`src/rtl/xt_hb2lb_bridge_pkg.sv`:
```
// ----------------------------------------------------------------------------
// xt_hb2lb_bridge_pkg
//   Shared XT_HB / XT_LB bus types for the HB-to-LB bridge.
//   - hb_slave_t        : HB request payload (raddr, waddr, wdata, write_width)
//   - sel_t             : HB window select (ren, wen)
//   - lb_slave_t        : LB initiator strobes (ren, wen, addr, wdata, write_width)
//   - lb_master_rsp_t   : response returned to HB (rvalid, err, rdata)
//   - lb_bridge_state_e : bridge FSM states
//   - InLbWindow()      : true when an HB offset falls inside the 256-word LB window
// ----------------------------------------------------------------------------
package xt_hb2lb_bridge_pkg;

    localparam int HB_ADDR_W   = 14;
    localparam int LB_ADDR_W   = 8;
    localparam int DATA_W      = 32;
    localparam int WW_W        = 2;
    localparam int LB_ADDR_LSB = 2;

    typedef struct packed {
        logic [HB_ADDR_W-1:0] raddr;
        logic [HB_ADDR_W-1:0] waddr;
        logic [DATA_W-1:0]    wdata;
        logic [WW_W-1:0]      write_width;
    } hb_slave_t;

    typedef struct packed {
        logic ren;
        logic wen;
    } sel_t;

    typedef struct packed {
        logic                 ren;
        logic                 wen;
        logic [LB_ADDR_W-1:0] addr;
        logic [DATA_W-1:0]    wdata;
        logic [WW_W-1:0]      write_width;
    } lb_slave_t;

    typedef struct packed {
        logic              rvalid;
        logic              err;
        logic [DATA_W-1:0] rdata;
    } lb_master_rsp_t;

    typedef enum logic [2:0] {
        ST_IDLE  = 3'd0,
        ST_WRITE = 3'd1,
        ST_READ  = 3'd2,
        ST_RWAIT = 3'd3,
        ST_RESP  = 3'd4
    } lb_bridge_state_e;

    // Every offset bit above the 8-bit LB word index must be clear.
    function automatic logic InLbWindow(input logic [HB_ADDR_W-1:0] offset,
                                        input int unsigned          lsb);
        return (offset >> (lsb + LB_ADDR_W)) == '0;
    endfunction

endpackage

```
`src/rtl/xt_lb_addr_map.sv`:
```
// ----------------------------------------------------------------------------
// xt_lb_addr_map
//   Combinational HB offset -> LB word address translation.
//   Ports:
//     offset_i  in  HB byte offset
//     lb_addr_o out LB word address (offset[ADDR_LSB+7:ADDR_LSB])
//     in_win_o  out offset lies inside the LB window
// ----------------------------------------------------------------------------
module xt_lb_addr_map
    import xt_hb2lb_bridge_pkg::*;
#(
    parameter int unsigned ADDR_LSB = LB_ADDR_LSB
) (
    input  logic [HB_ADDR_W-1:0] offset_i,
    output logic [LB_ADDR_W-1:0] lb_addr_o,
    output logic                 in_win_o
);

    // Bits below ADDR_LSB select a byte within the word and are dropped.
    assign lb_addr_o = offset_i[ADDR_LSB +: LB_ADDR_W];
    assign in_win_o  = InLbWindow(offset_i, ADDR_LSB);

endmodule

```
`src/rtl/xt_hb2lb_bridge.sv`:
```
// ----------------------------------------------------------------------------
// xt_hb2lb_bridge
//   XT_HB slave window -> XT_LB initiator. Converts HB read/write selects into
//   registered single-cycle LB strobes and returns LB read data to HB.
//   Writes are issued before reads when both are selected together.
//
//   Handshake: a request is taken in any cycle where hb_busy=0 and
//   hb_sel.ren|hb_sel.wen is high; selects seen while hb_busy=1 are dropped.
//   hb_rvalid / hb_err are one-cycle pulses; hb_rdata holds until next rvalid.
//
//   Ports:
//     clk, rst_n   clock, asynchronous active-low reset
//     hb_in        HB raddr/waddr/wdata/write_width
//     hb_sel       HB ren/wen for this window
//     hb_busy      bridge cannot accept a request this cycle
//     hb_rvalid    read data valid pulse
//     hb_rdata     read data
//     hb_err       out-of-window access pulse
//     lb_out       LB ren/wen/addr/wdata/write_width (registered)
//     lb_rdata     OR of LB slave read data, valid 1 cycle after ren
//     dbg_state_o  current FSM state (debug observation)
//
//   Build option: XT_LB_BRIDGE_POSTED_WRITE_EN - write-only requests do not
//   stall; the WRITE cycle can accept the next request so writes stream
//   one per cycle. Without it a write occupies the bridge for 2 cycles.
// ----------------------------------------------------------------------------
module xt_hb2lb_bridge
    import xt_hb2lb_bridge_pkg::*;
#(
    parameter int unsigned       ADDR_LSB  = LB_ADDR_LSB,
    parameter logic [DATA_W-1:0] ERR_RDATA = 32'h0000_0000
) (
    input  logic              clk,
    input  logic              rst_n,
    input  hb_slave_t         hb_in,
    input  sel_t              hb_sel,
    output logic              hb_busy,
    output logic              hb_rvalid,
    output logic [DATA_W-1:0] hb_rdata,
    output logic              hb_err,
    output lb_slave_t         lb_out,
    input  logic [DATA_W-1:0] lb_rdata,
    output lb_bridge_state_e  dbg_state_o
);

`ifdef XT_LB_BRIDGE_POSTED_WRITE_EN
    localparam bit POSTED = 1'b1;
`else
    localparam bit POSTED = 1'b0;
`endif

    lb_bridge_state_e state_q, state_d;
    hb_slave_t        req_q, req_d;
    logic             rd_pend_q, rd_pend_d;
    lb_slave_t        lb_q, lb_d;
    lb_master_rsp_t   rsp_q, rsp_d;

    logic                 can_accept;
    logic                 accept;
    logic                 rd_oow_fire;
    logic [LB_ADDR_W-1:0] rd_addr, wr_addr;
    logic                 rd_win, wr_win;

    // A WRITE cycle may take a new request only when no read is queued
    // behind the write being issued.
    assign can_accept = (state_q == ST_IDLE) ||
                        (POSTED && (state_q == ST_WRITE) && !rd_pend_q);
    assign accept     = can_accept && (hb_sel.ren || hb_sel.wen);

    // Decisions in the accept cycle use the incoming request directly.
    assign req_d     = accept ? hb_in : req_q;
    assign rd_pend_d = accept ? hb_sel.ren : rd_pend_q;

    xt_lb_addr_map #(.ADDR_LSB(ADDR_LSB)) u_rd_map (
        .offset_i (req_d.raddr),
        .lb_addr_o(rd_addr),
        .in_win_o (rd_win)
    );

    xt_lb_addr_map #(.ADDR_LSB(ADDR_LSB)) u_wr_map (
        .offset_i (req_d.waddr),
        .lb_addr_o(wr_addr),
        .in_win_o (wr_win)
    );

    // State register and request capture
    always_ff @(posedge clk or negedge rst_n) begin
        if (!rst_n) begin
            state_q   <= ST_IDLE;
            req_q     <= '0;
            rd_pend_q <= 1'b0;
        end else begin
            state_q   <= state_d;
            req_q     <= req_d;
            rd_pend_q <= rd_pend_d;
        end
    end

    // Next-state logic. An out-of-window read never enters READ: its error
    // response is produced directly at the point it would have been issued.
    always_comb begin
        state_d     = state_q;
        rd_oow_fire = 1'b0;
        if (accept) begin
            if (hb_sel.wen) begin
                state_d = ST_WRITE;
            end else if (rd_win) begin
                state_d = ST_READ;
            end else begin
                state_d     = ST_IDLE;
                rd_oow_fire = 1'b1;
            end
        end else begin
            case (state_q)
                ST_IDLE:  state_d = ST_IDLE;
                ST_WRITE: begin
                    if (rd_pend_q && rd_win) begin
                        state_d = ST_READ;
                    end else begin
                        state_d     = ST_IDLE;
                        rd_oow_fire = rd_pend_q;
                    end
                end
                ST_READ:  state_d = ST_RWAIT;
                ST_RWAIT: state_d = ST_RESP;
                ST_RESP:  state_d = ST_IDLE;
                default:  state_d = ST_IDLE;
            endcase
        end
    end

    // Output logic: all outputs are registers, so their next values are
    // derived from the state being entered.
    always_comb begin
        lb_d            = lb_q;
        lb_d.ren        = 1'b0;
        lb_d.wen        = 1'b0;
        rsp_d           = rsp_q;
        rsp_d.rvalid    = 1'b0;
        rsp_d.err       = 1'b0;

        if (state_d == ST_WRITE) begin
            if (wr_win) begin
                lb_d.wen         = 1'b1;
                lb_d.addr        = wr_addr;
                lb_d.wdata       = req_d.wdata;
                lb_d.write_width = req_d.write_width;
            end else begin
                rsp_d.err = 1'b1;
            end
        end

        if (state_d == ST_READ) begin
            lb_d.ren  = 1'b1;
            lb_d.addr = rd_addr;
        end

        if (state_q == ST_RWAIT) begin
            rsp_d.rdata = lb_rdata;
        end

        if (state_d == ST_RESP) begin
            rsp_d.rvalid = 1'b1;
        end

        if (rd_oow_fire) begin
            rsp_d.rvalid = 1'b1;
            rsp_d.err    = 1'b1;
            rsp_d.rdata  = ERR_RDATA;
        end
    end

    // Output registers
    always_ff @(posedge clk or negedge rst_n) begin
        if (!rst_n) begin
            lb_q  <= '0;
            rsp_q <= '0;
        end else begin
            lb_q  <= lb_d;
            rsp_q <= rsp_d;
        end
    end

    assign hb_busy     = !can_accept;
    assign hb_rvalid   = rsp_q.rvalid;
    assign hb_err      = rsp_q.err;
    assign hb_rdata    = rsp_q.rdata;
    assign lb_out      = lb_q;
    assign dbg_state_o = state_q;

endmodule
```
`config.mk`:
```
export PLATFORM = ihp-sg13g2
export DESIGN_NAME = xt_hb2lb_bridge
export DESIGN_NICKNAME = d
export VERILOG_FILES = /design/src/rtl/xt_hb2lb_bridge_pkg.sv /design/src/rtl/xt_lb_addr_map.sv /design/src/rtl/xt_hb2lb_bridge.sv
export SDC_FILE = /design/constraint.sdc
export NUM_CORES = 1
export LEC_CHECK = 0
export BUFFER_PORTS_ARGS = -buffer_cell sg13g2_buf_2
export CAP_MARGIN = 15
export CORE_ASPECT_RATIO = 1.2
export CORE_MARGIN = 20
export CORE_UTILIZATION = 38
export CTS_CLUSTER_SIZE = 8
export DETAILED_ROUTE_END_ITERATION = 12
export SYNTH_ARGS = -nofsm -noshare
export SYNTH_HDL_FRONTEND = slang
export SYNTH_SLANG_ARGS = --single-unit
```
`constraint.sdc`:
```
create_clock -name clk -period 3.32 [get_ports clk]
set_input_delay 0 -clock clk [delete_from_list [all_inputs] [get_ports clk]]
set_output_delay 0 -clock clk [all_outputs]
set_load 0.005 [all_outputs]
```
# After elaboration in Yosys (flattened, before gate mapping)
# Index checks and enable logic that the tools add are counted.
# op_classes
n_eq_ne,6
mux,20
n_reduce_logical,12
# op_table
cell,n
$mux W43,2
$mux W62,1
$mux W34,1
$mux W32,1
$logic_not A14 Y1,2
$eq A3 B2 Y1 const B,3
$mux W1,9
$pmux W3 S3,1
$mux W8,1
$eq A3 B1 Y1 const B,2
$mux W2,3
$reduce_bool A2 Y1,3
$reduce_and A2 Y1,2
$eq A3 B3 Y1 const B,1
$logic_not A3 Y1,1
$mux W3,1
$logic_and A1 B1 Y1,2
$logic_not A1 Y1,1
$logic_or A1 B1 Y1,1
# word_totals
register_bits,144

# Logic depth before layout (Yosys ltp)
# Gate-level depths: netlist of run 1.
# logic_depth
word_depth,11
mapped_depth,7
mapped_depth_nobuf,6

# Modules after synthesis
# Synthesis of run 1 repeated with hierarchy kept, for this count alone.
# unflattened
cells_unflattened,367
hier_area_um2,8266.1
# by_module_without_submodules
module,n_inst,cells_per_inst,area_each_um2,seq_area_each_um2
xt_hb2lb_bridge,1,349,8106.4,5388.8
xt_lb_addr_map,2,9,79.8,0.0

# Worst setup path before layout of run 1
# Ideal clock, no wire load.
# synth_path
kind,reg-to-reg
start,"register state_q[0], in the netlist dbg_state_o[0]"
end,register lb_q (netlist bit lb_out[20])
t_arrival_ps,1145
required_ps,3198
slack_ps,2053
stages_incl_launch_ff,8
period_less_slack_ps,1267
cell_sequence,dfrbpq_1 -> nor3_1 -> inv_1 -> nor2_2 -> buf_4 -> buf_2 -> mux2_1 -> mux2_1
# synth_rtl
item,line_no,source
from (decl),xt_hb2lb_bridge.sv:52,"lb_bridge_state_e state_q, state_d;"
from (signal assigned),xt_hb2lb_bridge.sv:93,state_q <= state_d;
to (signal assigned),xt_hb2lb_bridge.sv:179,lb_q <= lb_d;
to (decl),xt_hb2lb_bridge.sv:55,"lb_slave_t lb_q, lb_d;"

# Worst setup path after layout of run 1
# layout_path
start,"register state_q[0], in the netlist dbg_state_o[0]"
end,register lb_q (netlist bit lb_out[16])
# layout_via
elab_chain_cells,10
elab_cells_between_ends,16
# layout_rtl
item,line_no,source
$logic_not A3 Y1,xt_hb2lb_bridge.sv:66,assign can_accept = (state_q == ST_IDLE) ||
$logic_and A1 B1 Y1,xt_hb2lb_bridge.sv:68,assign accept = can_accept && (hb_sel.ren || hb_sel.wen);
$mux W62,xt_hb2lb_bridge.sv:71,assign req_d = accept ? hb_in : req_q;
$logic_not A14 Y1,xt_hb2lb_bridge_pkg.sv:56,return (offset >> (lsb + LB_ADDR_W)) == '0;
$logic_and A1 B1 Y1,xt_hb2lb_bridge.sv:117,if (rd_pend_q && rd_win) begin
$mux W2,xt_hb2lb_bridge.sv:117,
$pmux W3 S3,xt_hb2lb_bridge.sv:114,case (state_q)
$mux W3,xt_hb2lb_bridge.sv:104,if (accept) begin
$eq A3 B1 Y1,xt_hb2lb_bridge.sv:142,if (state_d == ST_WRITE) begin
$reduce_and A2 Y1 (no source line),-,
# Parallel ways exist; a longest one is shown, timed or not.
# A chain may end at the register's enable or synchronous reset.

==> results of run 1 <==
==> report_power, final <==
part           total, W  switching, W  internal (W)
clock           0.00199      0.000565       0.00142
sequential      0.00311      0.000181       0.00293
combinational   0.00116      0.000486      0.000669
==> cell usage after synthesis <==
library cell  instances  area [um2]
a22oi_1               1        10.8
nor4_2                2        43.5
inv_1                 3        16.3
a221oi_1              1        14.5
nor2_2                3        32.7
dfrbpq_1            128        6270
buf_1                13        94.3
nand3b_1              1        12.7
nor2_1                5        36.3
mux2_2                1        20.0
a21o_1               10         127
and3_1                1        12.7
buf_2                 8        72.6
nand2_1              85         617
or2_1                 2        18.1
nand4_1               8        87.1
mux2_1               87        1580
buf_4                 4        58.1
nor3_1                1        9.07
nor4_1                1        10.9
a21oi_1              32         290
or2_2                 1        10.9
nor2b_1               1        9.07
o21ai_1              10        90.7
==> routing by layer <==
layer   up-vias  GRT usage [%]
Metal1     2207              -
Metal2     2027           20.0
Metal3       76           11.7
Metal4        0              0
Metal5        -              0
==> cell usage in the layout (no fill, tap or decap) <==
cell and n:
and3_1 1, nor4_2 2, a21oi_1 32, nor2b_1 1
nand2_1 85, a221oi_1 1, nor4_1 1, buf_2 175
a22oi_1 1, inv_1 3, nor3_1 1, or2_2 1
nor2_1 5, buf_1 54, mux2_1 87, nand3b_1 1
buf_16 16, o21ai_1 10, dlygate4sd3_1 93, nand4_1 8
nor2_2 3, buf_8 33, dfrbpq_1 128, a21o_1 10
mux2_2 1, or2_1 2
==> cells by family after synthesis <==
kind of cell	after synthesis	synth area share (%)
buffers and inverters	28	2.53
DFF	128	65.7
and+or+nand+nor	111	9.43
muxes	88	16.7
AOI/OAI and AO/OA	54	5.59
==> sequential cells by signal, indices dropped and copies added (netlist names) <==
| name | cells |
|---|---|
| dbg_state_o | 3 |
| req_q | 46 |
| hb_err | 1 |
| rd_pend_q | 1 |
| hb_rvalid | 1 |
| hb_rdata | 32 |
| lb_out | 44 |
==> area by class of cell <==
type / instances / area [um2]
timing repair buffer: 322 / 3500
multi-input combinational: 253 / 3030
clock buffer: 49 / 1500
sequential: 128 / 6270
inverter: 3 / 16.3
fill: 1181 / 10300
==> worst max-delay path by stage <==
stage                   startpoint           to  depth (start not counted)
finish              dbg_state_o[0]   lb_out[16]                          6
floorplan           dbg_state_o[0]   lb_out[20]                          7
global placement    dbg_state_o[0]   lb_out[26]                          6
detailed placement  dbg_state_o[0]   lb_out[28]                          7
CTS                 dbg_state_o[0]   lb_out[28]                          7
global route        dbg_state_o[0]  hb_rdata[6]                          9
==> stage by stage <==
step | hold WS, ns | power (W) | cells | utilization (%) | cell area [um2]
floorplan | 0.0970 | 0.00371 | 409 | - | 9540
global placement | 0.171 | 0.00417 | 613 | 46.0 | 11300
detailed placement | 0.174 | 0.00421 | 613 | 46.0 | 11300
CTS | 0.00663 | 0.00629 | 755 | 58.3 | 14300
global route | 0.0321 | 0.00653 | 755 | 58.3 | 14300
finish | 0.0149 | 0.00626 | 755 | 58.3 | 14300
==> critical path, delay by kind of cell (launching register included) <==
kind / cells / cell delay (ns)
buffers and inverters: 3 / 0.74
and+or+nand+nor: 2 / 0.68
DFF: 1 / 0.22
muxes: 1 / 0.22
==> results.json, run 1 <==
{
  "finalNetCount": 855,
  "grt_max_degree": 17,
  "postCtsHoldBufs": 93,
  "clock.fmax_mhz": 502,
  "skew_ns": 0.0238,
  "numPortBuffers": 175,
  "critPathSlowestCell": "nor3_1",
  "first_iter_violations": 157,
  "area_delta_synth_final_pct": 50.1,
  "r2r-end": "lb_out[16]",
  "required_ns": 3.56,
  "dieArea_um2": 39400,
  "crit_top_cell": "buf_1",
  "syn-num-nets": 507,
  "die_h_um": 214,
  "r2r_setup_slack_ns": 1.33,
  "cts_tree": "built",
  "slew-limit-headroom_pct": 82.3,
  "wl_metal2_mm": 12.1,
  "start_kind": "register",
  "status": "complete, but fails checks",
  "hold_viol": 0,
  "grt_pass1_wl_mm": 34.4,
  "route.metal3.wl_mm": 9.94,
  "powerDensity_nw_per_um2": 437,
  "path_max_fanout": 8,
  "ios": 180,
  "avgRoutedWirePerCell_um": 29.8,
  "rsz0062_at_grt": "false",
  "clockBufferDepth": 3,
  "crit_chain": "nor3_1, buf_1, and3_1, buf_1, buf_1, mux2_1",
  "min_path_type": "primary input to async pin",
  "cts_max_level": 5,
  "maxSlewViolCount": 0,
  "routed_via_density": 5.71,
  "cts_resized": 0,
  "overflow": 0,
  "violations": "max-fanout violations",
  "timing.rr.start": "dbg_state_o[0]",
  "maxCapViolCount": 0,
  "wl_metal4_um": 473,
  "vdd_ir_drop_max_v": 0.00581,
  "yosysWarnings": 1,
  "post-route-min-period_ns": 1.99,
  "numCtsBuffers": 49,
  "postRouteAntennaNets": 0,
  "fin_setup_tns_ns": 0,
  "arrival_ns": 2.23,
  "drive_gt1_share_pct": 30.6,
  "drc_errors": 0,
  "ys_types": 24,
  "syn_avg_cell_area_um2": 23.3,
  "vias": 4310,
  "drv_fanout": 1,
  "grt_pass1_vias": 4717,
  "num_tap_cells": 0,
  "rr_worst_depth": 6,
  "antenna_cells": 0,
  "clock-sinks": 128,
  "highest_layer": "Metal4",
  "postCtsSetupRepairBufs": 0,
  "wl_mm": 22.5,
  "first_pass_iters": 4,
  "rows": 45,
  "criticalPathCategory": "register to register",
  "end_kind": "register",
  "fin_crit_sh_pct": 60.0,
  "dp_slack_ns": 1.35,
  "initial_utilization_pct": 38.8,
  "cpPeakStageDelay_ns": 0.35,
  "ys_ff_latch": 128,
  "leakagePower_nw": 786,
  "setup_violations": 0,
  "post-dp-hpwl_mm": 16.2,
  "synth_cells": 409,
  "path_clk_slew_ns": 0.02,
  "core_area_um2": 24600,
  "root_buffer": "buf_8",
  "worst_slew_pin_slew_ns": 0.444,
  "grt_usage_pct": 7.68,
  "fin_ws_ns": 1.33,
  "clock_latency_ns": 0.37,
  "gp_congestion": 0.557,
  "synth_seq_area_share_pct": 65.7,
  "antenna_found_initial": 0,
  "netlist_area_um2": 9540,
  "die-width_um": 185
}
Note: power is estimated with default switching activity, not from simulation.
==> run 2, diff against run 1 <==
Settings changed: ABC_AREA set to 1.
Clock period 3.32 ns to 1.6 ns, I/O delays scaled along.
==> run 2 against run 1 <==
Net effect: the run still ends with max-fanout violations unresolved; utilization decreased by 0.56 points; clock skew decreased by 0.0095 ns; hold slack improved by 0.17 ns; first-iteration DRC count increased by 35%; setup slack got worse by 1.2 ns; synthesized cell count increased by 35%; clock power increased by 110%; non-clock buffer count increased by 32; area after synthesis increased by 9.5%; global-route usage decreased by 0.13 points; register-to-register slack got worse by 1.2 ns; clock-buffer cell count unchanged.
==> results.json, run 2 <==
{
  "status": "complete, but fails checks",
  "violations": "max-fanout violations",
  "synth.most_common_cell": "dfrbpq_1",
  "cts_tree": "built",
  "fin_ws_ns": 0.113,
  "maxCapViolCount": 0,
  "first_pass_iters": 4,
  "fin_cells": 936,
  "ys_top_cells_by_count": "dfrbpq_1 (140), nand2_1 (134), o21ai_1 (73)",
  "synth_top_area_share_pct": 65.6,
  "numPortBuffers": 175,
  "largest_reg_flops": 58,
  "clock_latency_ns": 0.37,
  "r2r_setup_slack_ns": 0.11,
  "rows": 47,
  "powerDensity_nw_per_um2": 950,
  "avgRoutedWirePerCell_um": 25.4,
  "first_iter_violations": 212,
  "grt_max_degree": 17,
  "place_inst": 774,
  "antenna_found_initial": 0,
  "postRouteAntennaNets": 0,
  "crit_start": "dbg_state_o[2]",
  "routed_via_density": 5.36,
  "die-width_um": 191,
  "required_ns": 1.84,
  "criticalPathCategory": "register to register",
  "synth-simple-area-share_pct": 16.2,
  "leakagePower_nw": 853,
  "path_max_fanout": 8,
  "synth_flop_cell": "dfrbpq_1",
  "setup_violations": 0,
  "ys_ff_latch": 140,
  "clock.fmax_mhz": 672,
  "synth_cells": 554,
  "area_delta_synth_final_pct": 48.4,
  "regMostFlops": "req_q",
  "clock-sinks": 140,
  "syn_avg_cell_area_um2": 18.9,
  "grt_pass1_vias": 5303,
  "dieArea_um2": 42400,
  "root_buffer": "buf_8",
  "drc_errors": 0,
  "vias": 5021,
  "dpl-instance-area_um2": 12300,
  "drive_gt1_share_pct": 27.1,
  "grt_usage_pct": 7.55,
  "netlist_area_um2": 10500,
  "ys_types": 20,
  "maxSlewViolCount": 0,
  "finalNetCount": 1024,
  "initial_utilization_pct": 38.9,
  "seq_area_um2": 6860,
  "min_path_type": "primary input to register",
  "fill_cells": 1368,
  "path_clk_slew_ns": 0.02,
  "post-route-min-period_ns": 1.49,
  "antenna_cells": 0,
  "overflow": 0,
  "syn-num-nets": 652,
  "layout_commonest_cell": "buf_2",
  "skew_ns": 0.0142,
  "synth_top_cell_by_area": "dfrbpq_1",
  "dp_slack_ns": 0.0164,
  "drv_fanout": 1,
  "gp_congestion": 0.568,
  "synth_compound_area_share_pct": 9.25,
  "ios": 180,
  "yosysWarnings": 1,
  "vdd_ir_drop_max_v": 0.00844,
  "multi_input_area_um2": 2950,
  "cts_max_level": 5,
  "fin_area_um2": 15500,
  "start_kind": "register",
  "final_cell_mix": "buf_2 (189), dfrbpq_1 (140), nand2_1 (134)",
  "synth.area.top_cells": "dfrbpq_1 (66%), nand2_1 (9.3%), o21ai_1 (6.3%), nand2b_1 (3.0%), a21oi_1 (2.8%)",
  "synth-xor-area-share_pct": 0,
  "wl_mm": 23.8,
  "timing.rr.start": "dbg_state_o[2]",
  "synth_comb_area_leader": "simple AND/OR/NAND/NOR gates",
  "hold_viol": 0,
  "synth_seq_area_share_pct": 65.6,
  "die_h_um": 222,
  "numCtsBuffers": 49,
  "synth_mux_area_share_pct": 2.78,
  "fin_hold_ws_ns": 0.184,
  "arrival_ns": 1.72,
  "clockBufferDepth": 3,
  "core_area_um2": 26900,
  "num_tap_cells": 0,
  "grt_pass1_wl_mm": 36.2,
  "slew-limit-headroom_pct": 90.4,
  "end_kind": "register",
  "holdCritStartpoint": "lb_rdata[6]",
  "fin_crit_sh_pct": 92.9,
  "post-dp-hpwl_mm": 17.1,
  "worst_slew_pin_slew_ns": 0.241
}
## run 2: cells by family after synthesis
group	count (synthesis)
flip-flops	140
buffers and inverters	78
AO/OA/AOI/OAI	106
multiplexers	16
AND/OR/NAND/NOR	214
## run 2: where the power goes
| group | internal [W] | switching, W | total (W) |
|---|---|---|---|
| logic | 0.00161 | 0.00160 | 0.00321 |
| registers | 0.00685 | 0.000406 | 0.00726 |
| clock network | 0.00298 | 0.00127 | 0.00425 |
| total | 0.0114 | 0.00327 | 0.0147 |
## run 2: worst max-delay path, cell delays in order, from the launching register on
cell and delay [ns]:
dfrbpq_1 0.20, nor2_2 0.08, nand2_2 0.08, a21oi_2 0.08
buf_2 0.12, buf_8 0.09, nand2_1 0.05, nand2_1 0.06
nor2_1 0.06, nand2_1 0.05, nand2_1 0.11, inv_2 0.07
buf_2 0.13, buf_4 0.13, a21oi_1 0.05
## run 2: stage by stage
stage,utilization (%),TNS [ns],power [W]
final,57.7,0,0.0147
after global routing,57.7,-0.0996,0.0154
after CTS,57.3,0,0.0147
after detailed placement,45.7,0,0.0102
after global placement,45.7,0,0.0101
after floorplan,-,0,0.00889
## run 2: metal layers
| layer | vias to the layer above | part of all wire, % | GRT usage, % | wire length [um] |
|---|---|---|---|---|
| Metal5 | - | 0.20 | 0 | 47 |
| Metal2 | 2296 | 59 | 20.7 | 13900 |
| Metal4 | 4 | 1.6 | 0.0639 | 373 |
| Metal3 | 82 | 40 | 10.7 | 9430 |
| Metal1 | 2639 | - | - | - |
## run 2: cell type report
type                    instances  share of cell area (%)
flip-flops and latches        140                    44.2
multi-input cells             336                    19.0
clock buffers                  49                    9.70
inverters                      45                    1.59
repair buffers                354                    25.0
clock inverters                12                   0.421
## run 2: path summary, 6_finish.rpt
kind	depth (start not counted)	to
max	14	hb_rdata[20]
min	4	hb_rdata[6]
max reg2reg	14	hb_rdata[20]
min reg2reg	2	lb_out[32]
max in group asynchronous	4	req_q[12]
min in group asynchronous	2	lb_out[22]
## run 2: what timing repair did
action,4_1_cts,5_1_grt
setup endpoints to repair,0,65
setup buffers,0,5
endpoints found under the hold margin,136,0
hold buffers,96,0
resized for setup,0,14
==> run 3, diff against run 2 <==
Settings changed: BUFFER_PORTS_ARGS -buffer_cell sg13g2_buf_2 to not set, DONT_BUFFER_PORTS set to 1.
==> run 3 against run 2 <==
Net effect: the run ends with negative hold slack, max-fanout violations unresolved; utilization decreased by 6.1 points; fmax is 0.90% higher; first-iteration DRC count is 10% lower; critical path type unchanged.
==> results.json, run 3 (synthesized netlist as in run 2, its figures left out) <==
{
  "status": "complete, but fails checks",
  "violations": "negative hold slack, max-fanout violations",
  "numPortBuffers": 0,
  "setup_violations": 0,
  "core_area_um2": 26900,
  "arrival_ns": 1.70,
  "routed_via_density": 5.89,
  "layout_commonest_cell": "dfrbpq_1",
  "vias": 4402,
  "drive_gt1_share_pct": 10.2,
  "maxSlewViolCount": 0,
  "drc_errors": 0,
  "hold_viol": 140,
  "fin_hold_ws_ns": -0.254,
  "crit_chain": "nor2_2, nand2_2, a21oi_2, buf_1, o21ai_1, nor2_2, nand3_1, buf_8, buf_2, buf_4, o21ai_1",
  "place_inst": 578,
  "min_path_type": "primary input to async pin",
  "antenna_found_initial": 0,
  "first_iter_violations": 190,
  "clock_latency_ns": 0.37,
  "path_max_fanout": 8,
  "final_cell_mix": "dfrbpq_1 (139), nand2_1 (134), dlygate4sd3_1 (101)",
  "postRouteAntennaNets": 0,
  "ios": 180,
  "postCtsHoldBufs": 101,
  "gp_congestion": 0.569,
  "root_buffer": "buf_8",
  "num_tap_cells": 0,
  "post-route-min-period_ns": 1.47,
  "critPathSlowestCell": "dfrbpq_1",
  "required_ns": 1.83,
  "grt_pass1_wl_mm": 33.6,
  "fin_area_um2": 13900,
  "first_pass_iters": 4,
  "skew_ns": 0.00772,
  "fin_cells": 747,
  "grt_usage_pct": 7.06,
  "end_kind": "register",
  "dieArea_um2": 42400,
  "fin_crit_sh_pct": 92.1,
  "dpl-instance-area_um2": 10500,
  "clock.fmax_mhz": 678,
  "highest_layer": "Metal4",
  "regMostFlops": "req_q",
  "die-width_um": 191,
  "criticalPathCategory": "register to register",
  "start_kind": "register",
  "drv_fanout": 1,
  "numCtsBuffers": 49,
  "post-dp-hpwl_mm": 14.8,
  "finalNetCount": 835,
  "wl_metal2_mm": 12.8,
  "worst_slew_pin_slew_ns": 0.188,
  "maxCapViolCount": 0,
  "wl_metal4_um": 339,
  "die_h_um": 222,
  "slew-limit-headroom_pct": 92.5,
  "leakagePower_nw": 943,
  "cpPeakStageDelay_ns": 0.20,
  "clock-sinks": 140,
  "avgRoutedWirePerCell_um": 29.7,
  "route.metal3.wl_mm": 9.00,
  "cts_max_level": 5,
  "area_delta_synth_final_pct": 32.6,
  "path_clk_slew_ns": 0.02,
  "vdd_ir_drop_max_v": 0.0149,
  "rows": 47,
  "overflow": 0,
  "initial_utilization_pct": 38.9,
  "grt_max_degree": 141,
  "wl_mm": 22.2,
  "fin_util_pct": 51.6,
  "grt_pass1_vias": 4587,
  "clockBufferDepth": 3,
  "powerDensity_nw_per_um2": 1020,
  "antenna_cells": 0,
  "largest_reg_flops": 58,
  "cts_tree": "built"
}
==> run 3: cell count changes in the layout (fill, tap and decap cells not counted) <==
cell | previous run | this run
buf_1 | 59 | 44
dlygate4sd3_1 | 96 | 101
dfrbpq_1 | 140 | 139
buf_2 | 189 | 11
dfrbpq_2 | 0 | 1
buf_8 | 36 | 37
buf_4 | 7 | 5
==> run 3: layout make-up <==
| class | instances | area [um2] |
|---|---|---|
| Multi-Input combinational cell | 336 | 2950 |
| Inverter | 45 | 247 |
| Timing Repair Buffer | 165 | 2240 |
| Clock inverter | 12 | 65.3 |
| Fill cell | 1409 | 13000 |
| Clock buffer | 49 | 1500 |
| Sequential cell | 140 | 6860 |
==> run 3: worst max-delay path, delay by kind of cell (launching register included) <==
kind / cells / cell delay, ns
buffers and inverters: 4 / 0.46
DFF: 1 / 0.20
AOI/OAI and AO/OA: 3 / 0.33
and+or+nand+nor: 4 / 0.35
==> run 3: worst paths after layout <==
check / startpoint / end / slack, ns / depth (start not counted)
max: dbg_state_o[2] / lb_out[15] / 0.13 / 11
min: rst_n / lb_out[28] / -0.25 / 0
max reg2reg: dbg_state_o[2] / lb_out[15] / 0.13 / 11
min reg2reg: lb_out[11] / lb_out[11] / 0.30 / 2
max in group asynchronous: rst_n / req_q[51] / 1.75 / 0
min in group clk: lb_rdata[6] / hb_rdata[6] / 0.12 / 3
==> run 3: repair_timing <==
action | CTS | global route
endpoints found under the hold margin | 278 | 117
endpoints found under the setup margin | 0 | 67
setup buffers | 0 | 7
resized for setup | 0 | 12
==> run 3: report_power, final <==
part | total [W] | switching, W | internal (W)
clock network | 0.00424 | 0.00126 | 0.00298
registers | 0.00744 | 0.000584 | 0.00686
logic | 0.00250 | 0.00127 | 0.00123
total | 0.0142 | 0.00311 | 0.0111
==> run 3: per-stage QoR <==
stage	total power [W]	hold slack (ns)	setup TNS, ns	setup slack (ns)
final	0.0142	-0.254	0	0.126
after global routing	0.0149	-0.227	-0.00468	-0.00468
after CTS	0.0142	-0.234	0	0.0255
after detailed placement	0.00958	0.116	-0.00683	-0.00416
after global placement	0.00946	0.111	0	0.110
after floorplan	0.00889	0.0970	0	0.401
==> run 3: routing by layer <==
metal,vias to the layer above,GRT usage [%]
Metal1,2261,-
Metal2,2066,19.2
Metal3,75,10.1
Metal4,0,0
Metal5,-,0
